`config.mk`:
```
export PLATFORM = asap7
export DESIGN_NAME = alu_flat
export DESIGN_NICKNAME = d
export VERILOG_FILES = /design/src/rtl/alu.sv /design/src/rtl/alu_if.sv /design/src/flat_wrapper.sv
export SDC_FILE = /design/constraint.sdc
export NUM_CORES = 1
export LEC_CHECK = 0
export BUFFER_PORTS_ARGS = -buffer_cell BUFx4_ASAP7_75t_R
export CORE_MARGIN = 0.75
export CORE_UTILIZATION = 55
export CORNER = WC
export CTS_CLUSTER_DIAMETER = 40
export DETAILED_ROUTE_END_ITERATION = 10
export PLACE_DENSITY = 0.81
export RECOVER_POWER = 50
export SLEW_MARGIN = 20
export SYNTH_ARGS = -nofsm -noshare
export SYNTH_HDL_FRONTEND = slang
export SYNTH_SLANG_ARGS = --single-unit
```
`constraint.sdc`:
```
# times in ps, capacitances in fF
create_clock -name clk -period 630 [get_ports clk]
set_input_delay 126 -clock clk [delete_from_list [all_inputs] [get_ports clk]]
set_output_delay 126 -clock clk [all_outputs]
set_load 10 [all_outputs]
```
`src/rtl/alu.sv`:
```
// Accumulator ALU: opcode-selected result registered on the falling clock edge,
// plus a combinational accumulator-zero flag for skip decisions.
package ex_type_pkg;
  typedef enum logic [2:0] {
    HLT = 3'd0,
    SKZ = 3'd1,
    ADD = 3'd2,
    AND = 3'd3,
    XOR = 3'd4,
    LDA = 3'd5,
    STO = 3'd6,
    JMP = 3'd7
  } opcode_e;
endpackage

module alu #(
  parameter int WIDTH = 8
) (
  input  logic  clk,
  input  logic  rst,
  alu_if.slave  bus
);
  import ex_type_pkg::*;

  logic [WIDTH-1:0] result_s;
  logic [WIDTH-1:0] out_r;

  // Result select; unknown or pass-through opcodes fall back to the accumulator.
  always_comb begin
    result_s = bus.accum;
    case (bus.opcode)
      HLT:     result_s = bus.accum;
      SKZ:     result_s = bus.accum;
      ADD:     result_s = bus.accum + bus.data;
      AND:     result_s = bus.accum & bus.data;
      XOR:     result_s = bus.accum ^ bus.data;
      LDA:     result_s = bus.data;
      STO:     result_s = bus.accum;
      JMP:     result_s = bus.accum;
      default: result_s = bus.accum;
    endcase
  end

  // Output register, loaded on the falling edge so the result is ready by the next rising edge.
  always_ff @(negedge clk) begin
    if (rst) begin
      out_r <= {WIDTH{1'b0}};
    end else begin
      out_r <= result_s;
    end
  end

  assign bus.out  = out_r;
  assign bus.zero = (bus.accum == {WIDTH{1'b0}});
endmodule

```
`src/rtl/alu_if.sv`:
```
// Operand/result bundle between the accumulator datapath and the ALU.
interface alu_if #(
  parameter int WIDTH = 8
);
  logic [WIDTH-1:0] accum;
  logic [WIDTH-1:0] data;
  logic [2:0]       opcode;
  logic [WIDTH-1:0] out;
  logic             zero;

  modport master (
    output accum,
    output data,
    output opcode,
    input  out,
    input  zero
  );

  modport slave (
    input  accum,
    input  data,
    input  opcode,
    output out,
    output zero
  );
endinterface

```
`src/flat_wrapper.sv`:
```
// flat-port wrapper written by rule: the top's interface ports become plain ports
module alu_flat import ex_type_pkg::*;
#(
  parameter int WIDTH = 8
)
  (clk, rst, bus_accum, bus_data, bus_opcode, bus_out, bus_zero);
  alu_if #(.WIDTH(WIDTH)) bus_i ();
  input  logic clk;
  input  logic rst;
  input wire logic [$bits(bus_i.accum)-1:0] bus_accum;
  input wire logic [$bits(bus_i.data)-1:0] bus_data;
  input wire logic [$bits(bus_i.opcode)-1:0] bus_opcode;
  output wire logic [$bits(bus_i.out)-1:0] bus_out;
  output wire logic [$bits(bus_i.zero)-1:0] bus_zero;
  assign bus_i.accum = bus_accum;
  assign bus_i.data = bus_data;
  assign bus_i.opcode = bus_opcode;
  assign bus_out = bus_i.out;
  assign bus_zero = bus_i.zero;
  alu #(.WIDTH(WIDTH)) u_core (.clk(clk), .rst(rst), .bus(bus_i));
endmodule
```
==> summary.md, run 1 <==
| Metric | Value |
|---|---|
| Status | `finished with violations` |
| Failing checks | `setup timing` |
| Wirelength per Cell | `1.77 um` |
| Vias | `1962` |
| FP Rows | `20` |
| Die ar. | `50.9 um2` |
| H-tree Lvls | `1` |
| 1st-pass router iterations | `3` |
| Slew Limit Fails | `0` |
| Mean Syn Cell Area | `0.107 um2` |
| CTS tree | `built` |
| PwrDens | `2210 nW/um2` |
| Final setup margin | `-69.4 ps` |
| Most common cell after layout, fill and taps aside | `BUFx2` |
| WP data arrival | `440 ps` |
| Most frequent cells in the layout | `BUFx2 (49), INVx1 (21), BUFx4 (15), BUFx6f (15), BUFx3 (15)` |
| Cell variety after synth | `31` |
| M4 WL | `52 um` |
| Top cell type's share of synthesized area | `0.134` |
| DP Worst Slack | `-130 ps` |
| Global-route wire length before repair | `766 um` |
| Critical path capture point type | `register` |
| Yosys Warn Count | `1` |
| Final #Nets | `275` |
| Clk buf depth | `2` |
| Top cells by area, synth | `DFFLQNx1 (13%), OA21x2 (8.2%), AND2x2 (7.0%)` |
| Setup TNS after final layout | `-438 ps` |
| Diode count | `0` |
| Startpoint Class | `input port` |
| Share of cells above drive strength 1 | `0.606` |
| Antenna-violating nets left | `0` |
| CTS Buf Count | `3` |
| Peak supply drop | `1950 uV` |
| Hold Violations, Final | `0` |
| Largest net degree at the start of global routing | `10` |
| Detailed Route WL | `514 um` |
| Cells after Synth | `164` |
| TritonCTS sink count | `8` |
| Die X | `7.14 um` |
| Gr usage total | `0.115` |
| Critical path destination | `u_core.bus.out[3]$_SDFF_NP0_` |
| Area Overhead vs Synth | `58.3%` |
| CORE AREA | `30.3 um2` |
| # setup viols final | `14` |
| Root buffer cell | `BUFx2` |
| # DRC | `0` |
| Post-Syn Area | `17.5 um2` |
| Crit path kind | `input port to register` |
| Yosys top cell by area | `DFFLQNx1` |
| Worst-margin pin slew | `84.6 ps` |
| GP Congestion | `0.514` |
| Grt total ovfl | `0` |
| Port bufs | `29` |
| Die Ht | `7.14 um` |
| Synth Register Bits | `8` |
| Clk slew on worst S/H paths | `17 ps` |
| Initial DRC count | `55` |
| Pleak | `0.351 uW` |
| CP Max Fanout | `3` |
| Hold-fix buffers, CTS | `0` |
| RSZ-0062 raised after global routing | `true` |
| Initial Utilization | `0.576` |
| Number of global-route vias before repair | `1787` |
| Max FFs per register | `8` |
| HPWL Detailed | `357 um` |
| Ports | `30` |
| Vias per inst | `6.74` |
| Critical Path Source | `bus_data[0]` |
| Max_cap viols | `0` |
| M2 wire length | `162 um` |
| Relative slew slack | `0.736` |
| Post-synth net total | `186` |
| Sequential fraction of the synthesis area | `0.134` |
| Tightest Hold Check Type | `input port to output pin` |
| Data required time of the worst path | `371 ps` |
| WL M3 | `286 um` |
-- final cells by class --
class | count | area [um2]
Multi-Input combinational cell | 121 | 13.5
Tap cell | 40 | 1.17
Sequential cell | 8 | 2.33
Clock buffer | 3 | 0.219
Fill cell | 98 | 2.67
Timing Repair Buffer | 95 | 9.29
Inverter | 24 | 1.12
-- power by group --
part | total (uW) | internal [uW] | switching [uW]
Clock | 7.56 | 3.78 | 3.78
Sequential | 13.5 | 13.1 | 0.321
Combinational | 40.0 | 21.1 | 18.6
-- routing by layer --
| layer | vias up | GRT usage | part of all wire |
|---|---|---|---|
| M1 | 753 | - | - |
| M2 | 1029 | 0.235 | 0.32 |
| M3 | 152 | 0.276 | 0.56 |
| M4 | 24 | 0.0200 | 0.10 |
| M5 | 2 | 0.0164 | 0.025 |
| M6 | 2 | 0 | 0 |
| M7 | - | 0 | 0 |
-- kinds of logic after synthesis --
family,count (synthesis),share of synthesized area
flip-flops,8,0.134
AND/OR/NAND/NOR,57,0.301
AO/OA/AOI/OAI,53,0.359
XOR/XNOR,7,0.0643
adder cells (fa/ha/maj),4,0.0342
buffers and inverters,35,0.108
-- per-stage QoR --
| stage | utilization | instance area [um2] | total power, uW | cells | hold WS, ps |
|---|---|---|---|---|---|
| floorplan | - | 18.8 | 38.1 | 164 | 329 |
| global placement | 0.853 | 25.9 | 49.3 | 281 | 393 |
| detailed placement | 0.853 | 25.9 | 49.9 | 281 | 394 |
| CTS | 0.900 | 27.3 | 59.6 | 287 | 386 |
| global route | 0.912 | 27.7 | 63.0 | 291 | 399 |
| finish | 0.912 | 27.7 | 61.1 | 291 | 395 |
-- synthesized netlist by cell type (all sizes together) --
master	instances
NAND2	5
XOR2	4
AO22	2
AND5	1
NAND3	1
AOI21	1
AO32	3
NOR2	7
AO21	12
AO221	3
AOI211	3
AND3	10
AND4	3
INV	24
DFFLQN	8
FA	1
OR4	3
OA21	14
OAI22	2
OAI21	5
AND2	14
BUF	11
OA211	5
AOI221	2
AO31	1
OR3	4
XNOR2	3
MAJ	3
OR5	3
OR2	6
-- how the worst min path moves through the flow --
stage / startpoint / to / cells after the start
2_1_floorplan: bus_accum[1] / bus_zero / 2
3_3_place_gp: bus_accum[4] / bus_zero / 5
3_5_place_dp: bus_accum[4] / bus_zero / 5
4_1_cts: bus_accum[0] / bus_zero / 5
5_1_grt: bus_accum[0] / bus_zero / 5
6_report: bus_accum[0] / bus_zero / 5
-- worst max-delay path: stages --
cell and delay (ps):
BUFx12f 20, BUFx3 28, AO221x1 50, OA211x2 59, OR5x1 73, OA211x2 61, OAI22x1 22
-- timing repair --
action                                  4_1_cts  5_1_grt
endpoints found under the setup margin       15       16
setup buffers                                 3        4
pin swaps                                    16       12
resized for setup                            32        4
No activity file was read; power rests on OpenSTA's default activity.
==> run 2, diff against run 1 <==
--- a/config.mk
+++ b/config.mk
@@ -11,7 +11,7 @@
 export CORNER = WC
 export CTS_CLUSTER_DIAMETER = 40
 export DETAILED_ROUTE_END_ITERATION = 10
-export PLACE_DENSITY = 0.81
+export PLACE_DENSITY = 0.82
 export RECOVER_POWER = 50
 export SLEW_MARGIN = 20
 export SYNTH_ARGS = -nofsm -noshare
==> run 2 against run 1 <==
Net effect:
- the run still ends with setup timing unresolved
- final cell count decreased by 1.4%
- largest cell class unchanged
- critical path type unchanged
- worst hold slack improved by 12 ps
- first-iteration DRC count decreased by 71%
- sequential share of layout area increased by 0.081 points
==> summary.md, run 2 (synthesis gave the netlist of run 1 again) <==
| Metric | Value |
|---|---|
| RSZ-0062 raised after global routing | `true` |
| Antenna-violating nets left | `0` |
| Share of cells above drive strength 1 | `0.599` |
| Port bufs | `29` |
| Pleak | `0.347 uW` |
| Die Ht | `7.14 um` |
| # setup viols final | `15` |
| Vias | `1917` |
| GP Congestion | `0.521` |
| Min-delay src | `bus_accum[0]` |
| Ports | `30` |
| Max_cap viols | `0` |
| H-tree Lvls | `1` |
| HPWL Detailed | `373 um` |
| Largest net degree at the start of global routing | `10` |
| Grt M3 use | `0.280` |
| Global-route wire length before repair | `784 um` |
| Hold Violations, Final | `0` |
| Worst-margin pin slew | `94.8 ps` |
| Tightest Hold Check Type | `input port to output pin` |
| Global routing's busiest layer | `M3` |
| Final setup margin | `-67.8 ps` |
| # DRC | `0` |
| WHS Path Cells | `6` |
| CP Max Fanout | `4` |
| Die ar. | `50.9 um2` |
| TritonCTS sink count | `8` |
| Initial DRC count | `16` |
| Max FFs per register | `8` |
| Data required time of the worst path | `358 ps` |
| Clk slew on worst S/H paths | `15 ps` |
| CORE AREA | `30.3 um2` |
| Most frequent cells in the layout | `BUFx2 (46), INVx1 (21), BUFx6f (15), BUFx3 (15), OA21x2 (14)` |
| 1st-pass router iterations | `2` |
| Critical path capture point type | `register` |
| Die X | `7.14 um` |
| WP data arrival | `426 ps` |
| Number of global-route vias before repair | `1852` |
| PwrDens | `2220 nW/um2` |
| Failing checks | `setup timing` |
| WHS Endpoint | `bus_zero` |
| Setup TNS after final layout | `-432 ps` |
| Root buffer cell | `BUFx2` |
| FP Rows | `20` |
| Startpoint Class | `input port` |
| Area Overhead vs Synth | `56.8%` |
| Initial Utilization | `0.576` |
| M2 Usage GRT | `0.242` |
| Crit path kind | `input port to register` |
| Final #Nets | `271` |
| Slew Limit Fails | `0` |
| CTS Buf Count | `3` |
| Wirelength per Cell | `1.78 um` |
| Diode count | `0` |
| Total power | `60.7 uW` |
| Relative slew slack | `0.704` |
| CTS tree | `built` |
| Clk buf depth | `2` |
| Vias per inst | `6.68` |
| M4 GRT Util | `0.0158` |
| Grt total ovfl | `0` |
| Peak supply drop | `2100 uV` |
| Gr usage total | `0.121` |
| Detailed Route WL | `511 um` |
| Status | `finished with violations` |
| Most common cell after layout, fill and taps aside | `BUFx2` |
[run 2: cell types whose count changed in the layout (fill, tap and decap cells not counted)]
cell | previous run | this run
BUFx4f | 1 | 5
BUFx4 | 15 | 10
BUFx2 | 49 | 46
[run 2: repair_timing]
| item | 4_1_cts | 5_1_grt |
|---|---|---|
| resized for setup | 37 | 7 |
| pin swaps | 21 | 18 |
| setup buffers | 3 | 4 |
| hold buffers | 0 | 0 |
| endpoints found under the setup margin | 16 | 16 |
[run 2: through the flow]
step                cells  worst slack (ps)  instance area [um2]  hold WS, ps   util
floorplan             164             -75.8                 18.8          329      -
global placement      277              -126                 25.5          400  0.840
detailed placement    277              -131                 25.5          400  0.840
CTS                   283             -50.5                 27.0          385  0.889
global route          287             -70.3                 27.4          410  0.903
finish                287             -67.8                 27.4          407  0.903
[run 2: power breakdown]
part | switching [uW] | internal, uW | leakage, uW
combinational | 18.5 | 20.9 | 0.322
sequential | 0.299 | 13.1 | 0.0228
clock | 3.73 | 3.77 | 0.00283
[run 2: worst max-delay path by stage]
| stage | startpoint | cells past startpoint | end |
|---|---|---|---|
| 5_1_grt | bus_accum[0] | 8 | u_core.bus.out[6]$_SDFF_NP0_ |
| 2_1_floorplan | bus_data[0] | 7 | u_core.bus.out[6]$_SDFF_NP0_ |
| 3_5_place_dp | bus_data[0] | 8 | u_core.bus.out[6]$_SDFF_NP0_ |
| 3_3_place_gp | bus_data[0] | 8 | u_core.bus.out[6]$_SDFF_NP0_ |
| 4_1_cts | bus_accum[0] | 8 | u_core.bus.out[6]$_SDFF_NP0_ |
| 6_report | bus_accum[0] | 8 | u_core.bus.out[6]$_SDFF_NP0_ |
[run 2: area by class of cell]
| class | instances | area, um2 |
|---|---|---|
| inverters | 24 | 1.12 |
| multi-input cells | 121 | 13.5 |
| fillers | 119 | 2.93 |
| flip-flops and latches | 8 | 2.33 |
| repair buffers | 91 | 9.03 |
| clock buffers | 3 | 0.219 |
| well taps | 40 | 1.17 |
[run 2: layer usage]
layer,vias up,wire (um)
M3,130,277
M7,-,0
M4,25,43
M6,0,0
M2,1017,174
M1,745,-
M5,0,16
[run 2: worst max-delay path, cell delays in order]
cell and delay [ps]:
BUFx12f 20, AND2x4 29, FAx1 44, INVx1 43, AO21x1 41, AO221x1 53
AO21x1 39, AO31x2 29
==> run 3, diff against run 2 <==
--- a/config.mk
+++ b/config.mk
@@ -6,12 +6,14 @@
 export NUM_CORES = 1
 export LEC_CHECK = 0
 export BUFFER_PORTS_ARGS = -buffer_cell BUFx4_ASAP7_75t_R
+export CELL_PAD_IN_SITES_DETAIL_PLACEMENT = 1
+export CELL_PAD_IN_SITES_GLOBAL_PLACEMENT = 1
 export CORE_MARGIN = 0.75
-export CORE_UTILIZATION = 55
+export CORE_UTILIZATION = 44
 export CORNER = WC
 export CTS_CLUSTER_DIAMETER = 40
 export DETAILED_ROUTE_END_ITERATION = 10
-export PLACE_DENSITY = 0.82
+export PLACE_DENSITY = 0.87
 export RECOVER_POWER = 50
 export SLEW_MARGIN = 20
 export SYNTH_ARGS = -nofsm -noshare
==> run 3 against run 2 <==
Net effect:
- the run still ends with setup timing unresolved
- via count rose by 9.8%
- global-route usage increased by 1.4 points
- power increased by 5.6%
- combinational power is 7.1% higher
- critical path type unchanged
==> summary.md, run 3 (synthesis gave the netlist of run 1 again) <==
| Metric | Value |
|---|---|
| WP data arrival | `429 ps` |
| Max_cap viols | `0` |
| Vias per inst | `7.21` |
| M4 GRT Util | `0.0287` |
| PwrDens | `2280 nW/um2` |
| Slew Limit Fails | `0` |
| CP Max Fanout | `4` |
| TritonCTS sink count | `8` |
| CTS Buf Count | `3` |
| Placed cells | `281` |
| Tightest Hold Check Type | `input port to output pin` |
| Total power | `64.1 uW` |
| Number of global-route vias before repair | `1966` |
| Antenna-violating nets left | `0` |
| Hold Violations, Final | `0` |
| Final #Nets | `270` |
| Most common cell after layout, fill and taps aside | `BUFx2` |
| GP Congestion | `0.487` |
| Most frequent cells in the layout | `BUFx2 (49), INVx1 (22), BUFx6f (16)` |
| Status | `finished with violations` |
| CTS tree | `built` |
| Peak supply drop | `686 uV` |
| Diode count | `0` |
| Global-route wire length before repair | `983 um` |
| Share of cells above drive strength 1 | `0.593` |
| Global routing's busiest layer | `M3` |
| Critical path capture point type | `register` |
| Wirelength per Cell | `2.58 um` |
| HPWL Detailed | `446 um` |
| # setup viols final | `15` |
| FP Rows | `23` |
| Grt total ovfl | `0` |
| Grt M3 use | `0.320` |
| Max FFs per register | `8` |
| Critical Path Source | `bus_accum[0]` |
| Initial DRC count | `22` |
| Failing checks | `setup timing` |
| Clk slew on worst S/H paths | `17 ps` |
| Worst-margin pin slew | `81.0 ps` |
| H-tree Lvls | `1` |
| Port bufs | `29` |
| Root buffer cell | `BUFx2` |
| Crit path kind | `input port to register` |
| Vias | `2105` |
| M2 Usage GRT | `0.258` |
| Setup TNS after final layout | `-412 ps` |
| Startpoint Class | `input port` |
| Die ar. | `60.8 um2` |
| WHS Endpoint | `bus_zero` |
| Relative slew slack | `0.747` |
| Final hold slack | `403 ps` |
| Die Ht | `7.80 um` |
| Final setup margin | `-68.2 ps` |
| Final core area utilization | `0.722` |
| Die X | `7.80 um` |
| # DRC | `0` |
| Clk buf depth | `2` |
| Pleak | `0.360 uW` |
| Detailed Route WL | `753 um` |
| Min-delay src | `bus_accum[1]` |
| Ports | `30` |
| CORE AREA | `38.9 um2` |
| Area Overhead vs Synth | `60.8%` |
| Initial Utilization | `0.449` |
| 1st-pass router iterations | `4` |
| Gr usage total | `0.135` |
| RSZ-0062 raised after global routing | `true` |
| Largest net degree at the start of global routing | `10` |
| Fin cells | `292` |
| Hold-fix buffers, CTS | `0` |
| WHS Path Cells | `5` |
| Data required time of the worst path | `361 ps` |
==> run 3: worst max-delay path by stage <==
stage                                   endpoint  slack, ps
floorplan           u_core.bus.out[6]$_SDFF_NP0_        -76
global placement    u_core.bus.out[6]$_SDFF_NP0_       -126
detailed placement  u_core.bus.out[6]$_SDFF_NP0_       -139
CTS                 u_core.bus.out[6]$_SDFF_NP0_        -57
global route        u_core.bus.out[6]$_SDFF_NP0_        -70
finish              u_core.bus.out[6]$_SDFF_NP0_        -68
==> run 3: through the flow <==
stage / instance area, um2 / setup slack, ps
finish: 28.1 / -68.2
detailed placement: 25.5 / -139
global placement: 25.5 / -126
floorplan: 18.8 / -75.8
CTS: 27.4 / -57.1
global route: 28.1 / -70.5
==> run 3: repair_timing <==
action / CTS / global route
hold endpoints to repair: 0 / 0
setup buffers: 6 / 2
cloned: 0 / 0
pin swaps: 25 / 17
setup endpoints to repair: 16 / 15
resized for setup: 44 / 9
==> run 3: where the power goes <==
group	leakage [uW]	internal (uW)	switching (uW)
Clock	0.00283	3.78	4.29
Combinational	0.334	21.9	20.3
Sequential	0.0228	13.1	0.377
==> run 3: cell type report <==
cell class / count / area [um2]
repair buffers: 90 / 9.48
well taps: 46 / 1.34
flip-flops and latches: 8 / 2.33
fillers: 346 / 10.8
multi-input cells: 121 / 13.6
inverters: 24 / 1.12
clock buffers: 3 / 0.219
==> run 3: routing by layer <==
layer / share of wire / wire length (um)
M2: 0.32 / 244
M3: 0.53 / 397
M4: 0.10 / 75
M5: 0.046 / 35
M6: 0 / 0
M7: 0 / 0
==> run 3: worst max-delay path, stage by stage <==
cell     delay, ps
BUFx12f         21
AND2x4          29
FAx1            43
INVx1           46
AO21x1          40
AO221x1         51
AO21x1          41
AO31x2          32
